--- config.mk ---
export PLATFORM = asap7
export DESIGN_NAME = wb_arbiter_2m_flat
export DESIGN_NICKNAME = d
export VERILOG_FILES = /design/src/rtl/wb_arbiter_2m_pkg.sv /design/src/rtl/wb_arbiter_2m_if.sv /design/src/rtl/wb_arbiter_2m_watchdog.sv /design/src/rtl/wb_arbiter_2m.sv /design/src/flat_wrapper.sv
export SDC_FILE = /design/constraint.sdc
export NUM_CORES = 1
export LEC_CHECK = 0
export ABC_AREA = 1
export ABC_CLOCK_PERIOD_IN_PS = 1060
export BUFFER_PORTS_ARGS = -buffer_cell BUFx2_ASAP7_75t_R
export CORE_MARGIN = 1
export CORE_UTILIZATION = 35
export CORNER = WC
export DETAILED_ROUTE_END_ITERATION = 8
export PLACE_DENSITY = 0.84
export SYNTH_ARGS = -nofsm -noshare
export SYNTH_HDL_FRONTEND = slang
export SYNTH_SLANG_ARGS = --single-unit
--- constraint.sdc ---
# times in ps, capacitances in fF
create_clock -name wb_clk_i -period 1060 [get_ports wb_clk_i]
set_clock_uncertainty 10 [all_clocks]
set_input_delay 53 -clock wb_clk_i [delete_from_list [all_inputs] [get_ports wb_clk_i]]
set_output_delay 53 -clock wb_clk_i [all_outputs]
set_load 2 [all_outputs]
--- src/rtl/wb_arbiter_2m_pkg.sv ---
// Shared types and constants for the two-master Wishbone arbiter.
// Holds the FSM state encoding and the one-hot grant codes.
package wb_arb_pkg;

    typedef enum logic [1:0] {
        ST_IDLE = 2'd0,
        ST_GNT0 = 2'd1,
        ST_GNT1 = 2'd2
    } state_t;

    localparam logic [1:0] GRANT_NONE = 2'b00;
    localparam logic [1:0] GRANT_M0   = 2'b01;
    localparam logic [1:0] GRANT_M1   = 2'b10;

endpackage

--- src/rtl/wb_arbiter_2m_if.sv ---
// Wishbone classic bus bundle shared by masters and slave.
// master: drives adr/dat_w/sel/we/cyc/stb, receives dat_r/ack/err.
// slave:  receives adr/dat_w/sel/we/cyc/stb, drives dat_r/ack/err.
interface wb_arbiter_2m_if #(
    parameter int AW = 32,
    parameter int DW = 32
);
    logic [AW-1:0]   adr;
    logic [DW-1:0]   dat_w;
    logic [DW-1:0]   dat_r;
    logic [DW/8-1:0] sel;
    logic            we;
    logic            cyc;
    logic            stb;
    logic            ack;
    logic            err;

    modport master (
        output adr, dat_w, sel, we, cyc, stb,
        input  dat_r, ack, err
    );

    modport slave (
        input  adr, dat_w, sel, we, cyc, stb,
        output dat_r, ack, err
    );
endinterface

--- src/rtl/wb_arbiter_2m_watchdog.sv ---
// Bus watchdog: counts consecutive stalled strobe cycles and fires on the
// TIMEOUT-th one. Ports: clk, rst (sync high), stall, clear in; fire out.
module wb_watchdog #(
    parameter int TIMEOUT = 255
) (
    input  logic clk,
    input  logic rst,
    input  logic stall,
    input  logic clear,
    output logic fire
);
    // TIMEOUT of 0 or 1 still needs a 1-bit register to stay legal.
    localparam int W = (TIMEOUT > 1) ? $clog2(TIMEOUT + 1) : 1;
    localparam int LAST_I = (TIMEOUT > 0) ? TIMEOUT - 1 : 0;
    localparam logic [W-1:0] LAST = W'(LAST_I);
    localparam bit EN = (TIMEOUT > 0);

    logic [W-1:0] cnt;

    always_ff @(posedge clk) begin
        if (rst || clear || !stall || fire) begin
            cnt <= '0;
        end else begin
            cnt <= cnt + W'(1);
        end
    end

    // With the watchdog disabled the counter just free-runs, unobserved.
    assign fire = EN && stall && (cnt == LAST);
endmodule

--- src/rtl/wb_arbiter_2m.sv ---
// Two-master Wishbone B3 arbiter, round-robin, grant held for a CYC burst.
// Ports: wb_clk_i, wb_rst_i; m0/m1 bus (slave view); s bus (master view);
// grant_o one-hot current owner; timeout_o pulse after a watchdog abort.
module wb_arbiter_2m
    import wb_arb_pkg::*;
#(
    parameter int AW      = 32,
    parameter int DW      = 32,
    parameter int TIMEOUT = 255
) (
    input  logic             wb_clk_i,
    input  logic             wb_rst_i,
    wb_arbiter_2m_if.slave   m0,
    wb_arbiter_2m_if.slave   m1,
    wb_arbiter_2m_if.master  s,
    output logic [1:0]       grant_o,
    output logic             timeout_o
);
    state_t state_q, state_d;
    // last_q = 1 means m1 was served last, so m0 wins the next tie.
    logic last_q, last_d;

    logic            stall;
    logic            clear;
    logic            fire;

    logic [AW-1:0]   adr;
    logic [DW-1:0]   dat;
    logic [DW/8-1:0] sel;
    logic            we;
    logic            cyc;
    logic            stb;

    always_ff @(posedge wb_clk_i) begin
        if (wb_rst_i) begin
            state_q   <= ST_IDLE;
            last_q    <= 1'b1;
            timeout_o <= 1'b0;
        end else begin
            state_q   <= state_d;
            last_q    <= last_d;
            timeout_o <= fire;
        end
    end

    always_comb begin
        state_d = state_q;
        last_d  = last_q;
        unique case (state_q)
            ST_IDLE: begin
                if (m0.cyc && m1.cyc) begin
                    state_d = last_q ? ST_GNT0 : ST_GNT1;
                end else if (m0.cyc) begin
                    state_d = ST_GNT0;
                end else if (m1.cyc) begin
                    state_d = ST_GNT1;
                end
            end
            ST_GNT0: begin
                if (!m0.cyc) begin
                    last_d  = 1'b0;
                    state_d = m1.cyc ? ST_GNT1 : ST_IDLE;
                end
            end
            ST_GNT1: begin
                if (!m1.cyc) begin
                    last_d  = 1'b1;
                    state_d = m0.cyc ? ST_GNT0 : ST_IDLE;
                end
            end
            default: begin
                state_d = ST_IDLE;
            end
        endcase
    end

    always_comb begin
        adr     = '0;
        dat     = '0;
        sel     = '0;
        we      = 1'b0;
        cyc     = 1'b0;
        stb     = 1'b0;
        grant_o = GRANT_NONE;
        unique case (state_q)
            ST_GNT0: begin
                adr     = m0.adr;
                dat     = m0.dat_w;
                sel     = m0.sel;
                we      = m0.we;
                cyc     = m0.cyc;
                stb     = m0.stb;
                grant_o = GRANT_M0;
            end
            ST_GNT1: begin
                adr     = m1.adr;
                dat     = m1.dat_w;
                sel     = m1.sel;
                we      = m1.we;
                cyc     = m1.cyc;
                stb     = m1.stb;
                grant_o = GRANT_M1;
            end
            default: begin
            end
        endcase
    end

    assign stall = (state_q != ST_IDLE) && stb && !s.ack && !s.err;
    assign clear = (state_d != state_q);

    wb_watchdog #(
        .TIMEOUT (TIMEOUT)
    ) u_wd (
        .clk   (wb_clk_i),
        .rst   (wb_rst_i),
        .stall (stall),
        .clear (clear),
        .fire  (fire)
    );

    // A watchdog abort withdraws the cycle from the slave in the same clock.
    assign s.adr   = adr;
    assign s.dat_w = dat;
    assign s.sel   = sel;
    assign s.we    = we;
    assign s.cyc   = cyc & ~fire;
    assign s.stb   = stb & ~fire;

    assign m0.dat_r = s.dat_r;
    assign m1.dat_r = s.dat_r;

    assign m0.ack = (state_q == ST_GNT0) & s.ack & m0.stb;
    assign m1.ack = (state_q == ST_GNT1) & s.ack & m1.stb;
    assign m0.err = (state_q == ST_GNT0) & (s.err | fire) & m0.stb;
    assign m1.err = (state_q == ST_GNT1) & (s.err | fire) & m1.stb;
endmodule

--- src/flat_wrapper.sv ---
// flat-port wrapper written by rule: the top's interface ports become plain ports
module wb_arbiter_2m_flat import wb_arb_pkg::*;
#(
    parameter int AW      = 32,
    parameter int DW      = 32,
    parameter int TIMEOUT = 255
)
  (wb_clk_i, wb_rst_i, grant_o, timeout_o, m0_adr, m0_dat_w, m0_sel, m0_we, m0_cyc, m0_stb, m0_dat_r, m0_ack, m0_err, m1_adr, m1_dat_w, m1_sel, m1_we, m1_cyc, m1_stb, m1_dat_r, m1_ack, m1_err, s_adr, s_dat_w, s_sel, s_we, s_cyc, s_stb, s_dat_r, s_ack, s_err);
  wb_arbiter_2m_if #(.AW(AW), .DW(DW)) m0_i ();
  wb_arbiter_2m_if #(.AW(AW), .DW(DW)) m1_i ();
  wb_arbiter_2m_if #(.AW(AW), .DW(DW)) s_i ();
  input  logic wb_clk_i;
  input  logic wb_rst_i;
  output logic [1:0] grant_o;
  output logic timeout_o;
  input wire logic [$bits(m0_i.adr)-1:0] m0_adr;
  input wire logic [$bits(m0_i.dat_w)-1:0] m0_dat_w;
  input wire logic [$bits(m0_i.sel)-1:0] m0_sel;
  input wire logic [$bits(m0_i.we)-1:0] m0_we;
  input wire logic [$bits(m0_i.cyc)-1:0] m0_cyc;
  input wire logic [$bits(m0_i.stb)-1:0] m0_stb;
  output wire logic [$bits(m0_i.dat_r)-1:0] m0_dat_r;
  output wire logic [$bits(m0_i.ack)-1:0] m0_ack;
  output wire logic [$bits(m0_i.err)-1:0] m0_err;
  input wire logic [$bits(m1_i.adr)-1:0] m1_adr;
  input wire logic [$bits(m1_i.dat_w)-1:0] m1_dat_w;
  input wire logic [$bits(m1_i.sel)-1:0] m1_sel;
  input wire logic [$bits(m1_i.we)-1:0] m1_we;
  input wire logic [$bits(m1_i.cyc)-1:0] m1_cyc;
  input wire logic [$bits(m1_i.stb)-1:0] m1_stb;
  output wire logic [$bits(m1_i.dat_r)-1:0] m1_dat_r;
  output wire logic [$bits(m1_i.ack)-1:0] m1_ack;
  output wire logic [$bits(m1_i.err)-1:0] m1_err;
  output wire logic [$bits(s_i.adr)-1:0] s_adr;
  output wire logic [$bits(s_i.dat_w)-1:0] s_dat_w;
  output wire logic [$bits(s_i.sel)-1:0] s_sel;
  output wire logic [$bits(s_i.we)-1:0] s_we;
  output wire logic [$bits(s_i.cyc)-1:0] s_cyc;
  output wire logic [$bits(s_i.stb)-1:0] s_stb;
  input wire logic [$bits(s_i.dat_r)-1:0] s_dat_r;
  input wire logic [$bits(s_i.ack)-1:0] s_ack;
  input wire logic [$bits(s_i.err)-1:0] s_err;
  assign m0_i.adr = m0_adr;
  assign m0_i.dat_w = m0_dat_w;
  assign m0_i.sel = m0_sel;
  assign m0_i.we = m0_we;
  assign m0_i.cyc = m0_cyc;
  assign m0_i.stb = m0_stb;
  assign m0_dat_r = m0_i.dat_r;
  assign m0_ack = m0_i.ack;
  assign m0_err = m0_i.err;
  assign m1_i.adr = m1_adr;
  assign m1_i.dat_w = m1_dat_w;
  assign m1_i.sel = m1_sel;
  assign m1_i.we = m1_we;
  assign m1_i.cyc = m1_cyc;
  assign m1_i.stb = m1_stb;
  assign m1_dat_r = m1_i.dat_r;
  assign m1_ack = m1_i.ack;
  assign m1_err = m1_i.err;
  assign s_adr = s_i.adr;
  assign s_dat_w = s_i.dat_w;
  assign s_sel = s_i.sel;
  assign s_we = s_i.we;
  assign s_cyc = s_i.cyc;
  assign s_stb = s_i.stb;
  assign s_i.dat_r = s_dat_r;
  assign s_i.ack = s_ack;
  assign s_i.err = s_err;
  wb_arbiter_2m #(.AW(AW), .DW(DW), .TIMEOUT(TIMEOUT)) u_core (.wb_clk_i(wb_clk_i), .wb_rst_i(wb_rst_i), .m0(m0_i), .m1(m1_i), .s(s_i), .grant_o(grant_o), .timeout_o(timeout_o));
endmodule
==> results of run 1 <==
## stage by stage
step / hold WS [ps] / worst slack (ps)
global route: 22.11 / 357.7
floorplan: 38.01 / 692.0
detailed placement: 73.96 / 429.7
global placement: 73.97 / 443.4
finish: 24.69 / 386.5
CTS: 1.591 / 392.0
## final cells by class
type	count	share of cell area
multi-input combinational	135	0.4232
timing repair buffer	225	0.4115
sequential	12	0.08778
tap	64	0.04682
inverter	17	0.02231
clock buffer	4	0.008413
## registers in the layout, indices dropped and copies added, names as in the netlist
| name | cells |
|---|---|
| u_core.u_wd.cnt | 8 |
| u_core.state_q | 2 |
| u_core.last_q | 1 |
| u_core.timeout_o | 1 |
## cells in the mapped netlist (all sizes together) (3+ instances only)
cell type	n	area [sq um]
AO22	69	9.054
NAND2	14	1.283
XNOR2	4	0.6415
DFFHQN	12	3.499
NAND3	3	0.6124
AND2	3	0.2624
INV	17	0.8894
NOR2	13	1.196
BUF	84	6.546
OAI21	6	0.6998
NOR3	9	1.443
AOI21	3	0.3499
## critical path, cell delays in order, from the launching register on
cell and delay [ps]:
DFFHQNx1 127, INVx3 30, NOR2x1 95, BUFx2 146
AO22x1 83, BUFx2 41
## what timing repair did
action | in CTS | in global routing
setup buffers | 0 | 0
hold buffers | 0 | 1
hold endpoints to repair | 0 | 1
## power groups by stage
stage / clock network (uW) / registers [uW] / logic, uW
floorplan: 0 / 12.0 / 30.6
global placement: 0 / 12.3 / 44.2
CTS: 7.29 / 11.9 / 44.7
global route: 7.73 / 11.9 / 46.4
detailed placement: 0 / 12.3 / 44.3
finish: 7.36 / 11.9 / 44.2
## cells by family (layout without fill, tap and decap cells)
| group | Yosys count | in the layout |
|---|---|---|
| simple gates | 46 | 46 |
| flops | 12 | 12 |
| buf+inv | 101 | 246 |
| compound gates | 83 | 83 |
| xor+xnor | 6 | 6 |
## path summary, 6_finish.rpt
check,from,to
worst min-delay path,wb_rst_i,u_core.state_q[1]$_SDFF_PP0_
worst max register to register,u_core.state_q[1]$_SDFF_PP0_,u_core.u_wd.cnt[0]$_SDFF_PP0_
worst min register to register,u_core.last_q$_SDFFE_PP1P_,u_core.last_q$_SDFFE_PP1P_
worst max-delay path,u_core.state_q[1]$_SDFF_PP0_,s_dat_w[6]
## layer usage
metal  GRT usage  part of all wire  up-vias
M1             -                 -     1104
M2        0.2181              0.30     1496
M3        0.2158              0.40      324
M4       0.06988              0.13      193
M5       0.08681              0.14       53
M6       0.03195             0.027        0
M7             0                 0        -
## placed cells by master, fill, tap and decap left out, drive strengths merged, types with 4 or more instances in the layout
cell type / Yosys / layout
BUF: 84 / 229
AO22: 69 / 69
INV: 17 / 17
NAND2: 14 / 14
NOR2: 13 / 13
DFFHQN: 12 / 12
NOR3: 9 / 9
OAI21: 6 / 6
XNOR2: 4 / 4
==> impl_metrics.csv, run 1 <==
group,metric,value,unit
job,drv_cap,0,
global_routing,grt_overflow,0,
pwr,p_total,63.46,uW
worst_setup_path,rr_worst_depth,8,
clock_network,clkTransAtPathRegs,39,ps
synth,synth_comb_area_leader,"compound AO/OA/AOI/OAI gates",
timing,hold_viol,0,
synth,synth_cell_types,29,
clock_network,cts_root_buf,"BUFx2",
floorplanning,dieArea,119.1,sq um
finish,fin_cells,457,
detailed_routing,drtIter0Drc,74,
pwr,net-switching-power,27.24,uW
timing,relSlewSlack,0.03736,
finish,area_growth,43.37,%
clock_network,clockBufferDepth,2,
pwr,power_switching_share,0.4293,
place,place_hpwl,1091,microns
global_routing,track_usage,0.1225,
timing,setup_viol,0,
global_routing,grt_pass1_vias,3021,
clock_network,clk_latency,63,ps
outcome,outcome,"finished, final reports clean",
timing,rsz0062_at_grt,"no",
finish,register_area,3.499,sq um
pwr,combPwrFrac,0.696,
clock_network,htreeDepth,1,
detailed_routing,ant_nets,0,
finish,diodes,0,
place,numPortBuffers,223,
synth,synth_area,27.80,sq um
worst_setup_path,crit_required,997,ps
floorplanning,die_w,10.91,microns
worst_setup_path,setup.worst_path.end_class,"primary output",
timing,fin_crit,673.5,ps
pwr,p_leak,0.4759,uW
synth,synthAdderAreaFrac,0,
pwr,p_int,35.74,uW
synth,synth-xor-area-share,0.03461,
timing,worstMarginPinSlew,308.0,ps
finish,multi_input_area,16.87,sq um
floorplanning,start_util,0.3634,
finish,final_util,0.5210,
detailed_routing,route.m3.wl,518,microns
place,place.gp.congestion,0.5849,
detailed_routing,vias_per_cell,6.937,
floorplanning,core.rowCount,32,
synth,synthFlopType,"DFFHQNx1",
floorplanning,die_h,10.91,microns
worst_setup_path,rrSetupSlack,399,ps
synth,synth_nets,426,
min_path,hold_class,"in -> reg",
detailed_routing,routed_wl,1281,microns
synth,syn_avg_cell_area,0.1121,sq um
synth,synth-compound-area-share,0.3870,
worst_setup_path,worstSetupPathType,"reg -> out",
timing,period_share,0.6354,
detailed_routing,drc,0,
detailed_routing,post_drt_wl_per_cell,2.803,microns
global_routing,grt_pass1_wl,1804,microns
floorplanning,core_area,76.52,sq um
pwr,peakVddDrop,0.0003522,V
pwr,clkPwrFrac,0.116,
finish,stdcell_area,39.86,sq um
clock_network,cts_tree,"done",
detailed_routing,drt-m2-wl,383,microns
place,place_area,39.45,sq um
synth,ys_seq_elements,12,
pwr,power_density,1592,nW/um^2
place,dpl.cell_count,452,
worst_setup_path,critPathArrivalTime,611,ps
timing,fin_tns_setup,0,ps
finish,nFillCells,407,
clock_network,cts_resized,0,
timing,drv_slew,0,
finish,drive_gt1_frac,0.6310,
floorplanning,io_pins,320,
detailed_routing,via_count,3170,
synth,yosysWarningCount,1,
timing,max_freq,1.485,GHz
synth,synthSimpleGateAreaFrac,0.1851,
worst_setup_path,crit_path_start_kind,"flop",
finish,nets,572,
synth,synth-seq-area-share,0.1259,
clock_network,cts_buffers,3,
global_routing,grt_max_degree,75,
synth,synthArstFlopShare,0,
detailed_routing,dr_wl_m4,169,microns
worst_setup_path,crit_fanout,55,
detailed_routing,drtPass1Iterations,3,
pwr,power_frac_seq,0.188,
synth,synthCells,248,
min_path,hold_depth,3,
clock_network,clock_sinks,12,
(Power assumes the default switching activity.)
==> run 2, diff against run 1 <==
- ABC_CLOCK_PERIOD_IN_PS: 1060 -> 680
- CORE_UTILIZATION: 35 -> 33
- PLACE_DENSITY: 0.84 -> 0.8
- clock period: 1060 -> 680 ps (I/O delays scaled with it)
==> run 2 against run 1 <==
Compared with the run above: count of clock-buffer cells in the layout fell by 1; combinational power is 52% higher; hold slack lost 15 ps; highest routed layer unchanged.
==> impl_metrics.csv, run 2 (synthesis results as in run 1) <==
group,metric,value,unit
floorplanning,die_h,11.18,microns
finish,layout_commonest_cell,"BUFx2",
finish,diodes,0,
timing,relSlewSlack,0.4533,
clock_network,clockBufferDepth,2,
floorplanning,dieArea,125.0,sq um
timing,setup_viol,0,
floorplanning,core_area,81.31,sq um
floorplanning,io_pins,320,
min_path,hold_depth,3,
worst_setup_path,crit_required,636,ps
worst_setup_path,reg2reg_from,"u_core.state_q[0]$_SDFF_PP0_",
finish,final_cell_mix,"BUFx2, AO22x1, NAND2x1",
finish,area_growth,43.58,%
detailed_routing,dr_wl_m4,224,microns
detailed_routing,vias_per_cell,6.767,
place,numPortBuffers,223,
pwr,peakVddDrop,0.0005520,V
clock_network,post-cts-setup-buffers,0,
floorplanning,core.rowCount,33,
pwr,p_leak,0.4778,uW
global_routing,track_usage,0.1104,
clock_network,cts_buffers,3,
worst_setup_path,worstSetupPathType,"reg -> out",
worst_setup_path,rrSetupSlack,216,ps
worst_setup_path,rr_worst_depth,7,
finish,fin_cells,459,
place,dpl_worst_slack,189.3,ps
timing,rsz0062_at_grt,"no",
finish,nFillCells,461,
clock_network,clkTransAtPathRegs,35,ps
timing,fin_tns_setup,0,ps
worst_setup_path,critPathArrivalTime,532,ps
pwr,power_density,2367,nW/um^2
detailed_routing,routed_wl,1214,microns
global_routing,grt_pass1_vias,3012,
worst_setup_path,crit_fanout,38,
clock_network,cts_root_buf,"BUFx2",
min_path,hold_end,"u_core.state_q[1]$_SDFF_PP0_",
detailed_routing,drtIter0Drc,24,
place,dpl.cell_count,455,
detailed_routing,route.m3.wl,416,microns
place,place.gp.congestion,0.6079,
global_routing,grt_overflow,0,
finish,largest_register,"u_core.u_wd.cnt",
detailed_routing,post_drt_wl_per_cell,2.645,microns
min_path,hold_path.startpoint,"wb_rst_i",
global_routing,grt_pass1_wl,1720,microns
detailed_routing,drc,0,
finish,stdcell_area,39.92,sq um
finish,top_regs,"u_core.u_wd.cnt: 8 flops, u_core.state_q: 2 flops",
timing,hold_viol,0,
timing,max_freq,1.737,GHz
floorplanning,die_w,11.18,microns
worst_setup_path,rr_endpoint,"u_core.u_wd.cnt[6]$_SDFF_PP0_",
clock_network,clk_latency,60,ps
floorplanning,start_util,0.3419,
outcome,outcome,"finished, final reports clean",
place,place_hpwl,1045,microns
timing,worstMarginPinSlew,175.0,ps
worst_setup_path,crit_path_start_kind,"flop",
finish,drive_gt1_frac,0.6310,
pwr,p_total,94.49,uW
worst_setup_path,setup.worst_path.end_class,"primary output",
job,drv_cap,0,
min_path,hold_class,"in -> reg",
global_routing,grt_max_degree,59,
detailed_routing,via_count,3106,
timing,fin_crit,575.8,ps
detailed_routing,drt-m2-wl,416,microns
place,place_area,39.63,sq um
clock_network,cts_tree,"done",
timing,fin_ws,104.2,ps
timing,drv_slew,0,
clock_network,htreeDepth,1,
finish,largest_register_ff_count,8,
detailed_routing,drtPass1Iterations,3,
clock_network,cts_resized,0,
finish,nets,573,
detailed_routing,ant_nets,0,
clock_network,clock_sinks,12,
timing,period_share,0.8468,
[run 2: what timing repair did]
action,4_1_cts,5_1_grt
hold endpoints to repair,2,0
hold buffers,1,0
setup endpoints to repair,0,0
[run 2: per-layer routing]
layer	part of all wire	up-vias	track usage
M7	0	-	0
M6	0.020	0	0.02277
M5	0.11	59	0.06102
M4	0.18	161	0.08084
M3	0.34	324	0.1686
M2	0.34	1457	0.2291
M1	-	1105	-
[run 2: power breakdown]
| group | leakage [uW] | switching (uW) | internal [uW] |
|---|---|---|---|
| Sequential | 0.0314 | 1.25 | 17.3 |
| Clock | 0.00283 | 5.27 | 3.54 |
| Combinational | 0.444 | 34.1 | 32.6 |
[run 2: area by class of cell]
type / instances / area (sq um) / area share
flip-flops and latches: 12 / 3.499 / 0.08766
repair buffers: 226 / 16.52 / 0.4138
clock buffers: 3 / 0.2187 / 0.005478
multi-input cells: 135 / 16.87 / 0.4226
inverters: 17 / 0.8894 / 0.02228
well taps: 66 / 1.925 / 0.04821
[run 2: per-stage QoR]
stage	util	hold slack [ps]
global route	0.4909	9.832
finish	0.4909	10.14
global placement	0.4874	58.06
CTS	0.4909	10.67
floorplan	-	19.01
detailed placement	0.4874	58.06
[run 2: worst max-delay path, cell delays in order (launching register included)]
cell and delay [ps]:
DFFHQNx1 135, INVx6 31, NOR2x2 76, BUFx2 111, AO22x1 61, BUFx2 36
[run 2: worst max-delay path by stage]
| stage | from | to | slack, ps | depth (start not counted) |
|---|---|---|---|---|
| final | u_core.state_q[0]$_SDFF_PP0_ | s_dat_w[25] | 104 | 5 |
| after floorplan | u_core.state_q[0]$_SDFF_PP0_ | s_cyc | 331 | 7 |
| after CTS | u_core.state_q[0]$_SDFF_PP0_ | s_dat_w[25] | 115 | 5 |
| after detailed placement | u_core.state_q[0]$_SDFF_PP0_ | s_dat_w[25] | 189 | 5 |
| after global routing | u_core.state_q[0]$_SDFF_PP0_ | s_dat_w[25] | 83 | 5 |
| after global placement | u_core.state_q[0]$_SDFF_PP0_ | s_cyc | 198 | 5 |
==> run 3, diff against run 2 <==
- ABC_CLOCK_PERIOD_IN_PS: 680 -> 500
- CORE_UTILIZATION: 33 -> 30
- PLACE_DENSITY: 0.8 -> 0.76
- clock period: 680 -> 500 ps (I/O delays scaled with it)
==> run 3 against run 2 <==
Compared with the run above: register-to-register slack worse by 130 ps; power increased by 41%; sequential power increased by 36%; via count down 0.23%; count of clock-buffer cells in the layout is 1 higher; first-iteration DRC count up 130%; core utilization is 4.3 points lower; final cell count up 1.7%; combinational power is 37% higher; non-clock buffer count is 3 higher; global-route usage decreased by 1.1 points; critical path type unchanged.
==> impl_metrics.csv, run 3 (synthesis results as in run 1) <==
group,metric,value,unit
worst_setup_path,critPathMaxStageDelay,130,ps
floorplanning,die_h,11.63,microns
worst_setup_path,worstSetupPathType,"reg -> out",
finish,area_growth,45.52,%
floorplanning,start_util,0.3078,
min_path,hold_class,"in -> reg",
worst_setup_path,critPathArrivalTime,443,ps
worst_setup_path,reg2reg_from,"u_core.state_q[0]$_SDFF_PP0_",
floorplanning,io_pins,320,
pwr,p_leak,0.4873,uW
clock_network,cts_root_buf,"BUFx2",
timing,max_freq,2.090,GHz
floorplanning,core.rowCount,35,
worst_setup_path,crit_path_start_kind,"flop",
finish,drive_gt1_frac,0.6373,
worst_setup_path,setup.worst_path.end_class,"primary output",
finish,nets,576,
worst_setup_path,crit_required,465,ps
place,place_hpwl,1040,microns
min_path,hold_path.startpoint,"m1_cyc",
detailed_routing,via_count,3099,
global_routing,grt_overflow,0,
clock_network,post-cts-setup-buffers,0,
finish,diodes,0,
worst_setup_path,slowest_stage,"DFFHQNx2",
global_routing,grt_pass1_vias,3092,
place,numPortBuffers,223,
detailed_routing,vias_per_cell,6.636,
floorplanning,core_area,90.32,sq um
finish,layout_commonest_cell,"BUFx2",
detailed_routing,route.m3.wl,427,microns
outcome,outcome,"finished, final reports clean",
detailed_routing,dr_wl_m4,199,microns
floorplanning,die_w,11.63,microns
clock_network,cts_tree,"done",
finish,largest_register,"u_core.u_wd.cnt",
timing,relSlewSlack,0.4608,
min_path,hold_end,"u_core.last_q$_SDFFE_PP1P_",
global_routing,grt_max_degree,65,
timing,rsz0062_at_grt,"no",
global_routing,track_usage,0.09916,
finish,final_cell_mix,"BUFx2, AO22x1, NAND2x1, INVx1, NOR2x1",
timing,fin_tns_setup,0,ps
clock_network,clk_latency,62,ps
floorplanning,dieArea,135.2,sq um
detailed_routing,ant_nets,0,
detailed_routing,post_drt_wl_per_cell,2.580,microns
timing,setup_viol,0,
pwr,power_density,3284,nW/um^2
timing,fin_crit,478.4,ps
detailed_routing,drtIter0Drc,56,
place,place.gp.congestion,0.5780,
clock_network,clkTransAtPathRegs,35,ps
worst_setup_path,rr_worst_depth,6,
detailed_routing,drt-m2-wl,402,microns
clock_network,clock_sinks,12,
worst_setup_path,rrSetupSlack,84,ps
worst_setup_path,rr_endpoint,"u_core.u_wd.cnt[3]$_SDFF_PP0_",
worst_setup_path,worstPathCellList,"INVx6 > NOR2x2 > BUFx6f > AO22x1 > BUFx2",
clock_network,clockBufferDepth,2,
timing,period_share,0.9569,
finish,largest_register_ff_count,8,
finish,nFillCells,451,
timing,worstMarginPinSlew,172.5,ps
finish,final_util,0.4479,
detailed_routing,drtPass1Iterations,2,
worst_setup_path,crit_fanout,52,
detailed_routing,routed_wl,1205,microns
pwr,peakVddDrop,0.0008355,V
job,drv_cap,0,
global_routing,grt_pass1_wl,1687,microns
timing,hold_viol,0,
finish,top_regs,"u_core.u_wd.cnt: 8 flops, u_core.state_q: 2 flops",
clock_network,cts_buffers,3,
timing,drv_slew,0,
min_path,hold_depth,3,
detailed_routing,drc,0,
clock_network,htreeDepth,1,
## run 3: worst max path at each step
stage,start,endpoint,slack [ps],cells past startpoint
3_5_place_dp,u_core.state_q[1]$_SDFF_PP0_,s_dat_w[25],68,5
4_1_cts,u_core.state_q[0]$_SDFF_PP0_,s_dat_w[25],0.8,4
2_1_floorplan,u_core.state_q[1]$_SDFF_PP0_,u_core.u_wd.cnt[0]$_SDFF_PP0_,156,6
6_report,u_core.state_q[0]$_SDFF_PP0_,s_we,22,5
5_1_grt,u_core.state_q[1]$_SDFF_PP0_,s_dat_w[25],6,5
3_3_place_gp,u_core.state_q[1]$_SDFF_PP0_,s_dat_w[25],73,5
## run 3: repair_timing
item,4_1_cts,5_1_grt
endpoints found under the setup margin,7,62
hold endpoints to repair,3,0
gates resized for setup,1,3
hold buffers,3,0
## run 3: metrics by stage
| stage | instance area [sq um] | worst slack (ps) | instances | hold slack [ps] | power, uW |
|---|---|---|---|---|---|
| floorplan | 27.80 | 155.5 | 248 | 10.01 | 89.87 |
| global placement | 39.86 | 72.64 | 460 | 40.06 | 118.0 |
| detailed placement | 39.86 | 68.18 | 460 | 40.06 | 118.3 |
| CTS | 40.43 | 0.8153 | 467 | 19.97 | 133.8 |
| global route | 40.46 | 6.036 | 467 | 20.20 | 138.2 |
| finish | 40.46 | 21.57 | 467 | 21.49 | 132.9 |
## run 3: cell type report
class,instances,area (sq um),share of cell area
Clock buffer,4,0.3353,0.008288
Tap cell,70,2.041,0.05045
Timing Repair Buffer,229,16.81,0.4155
Sequential cell,12,3.514,0.08685
Inverter,17,0.8894,0.02198
Multi-Input combinational cell,135,16.87,0.4169
## run 3: worst max-delay path: cells and delay by family (launching register included)
family	cells	cell delay, ps
AOI/OAI and AO/OA	1	60
buffers and inverters	3	131
DFF	1	130
and+or+nand+nor	1	48
## run 3: power by group
group,leakage (uW),switching (uW),internal (uW)
Combinational,0.451,47.0,44.7
Sequential,0.0320,1.68,23.6
Clock,0.00471,7.77,7.62
Total,0.487,56.5,75.9
## run 3: metal layers
metal  global-route usage  vias up  part of all wire
M2                 0.1997     1450              0.33
M1                      -     1112                 -
M7                      0        -                 0
M4                0.07153      176              0.17
M3                 0.1509      307              0.35
M5                0.06612       54              0.13
M6                0.01782        0             0.018
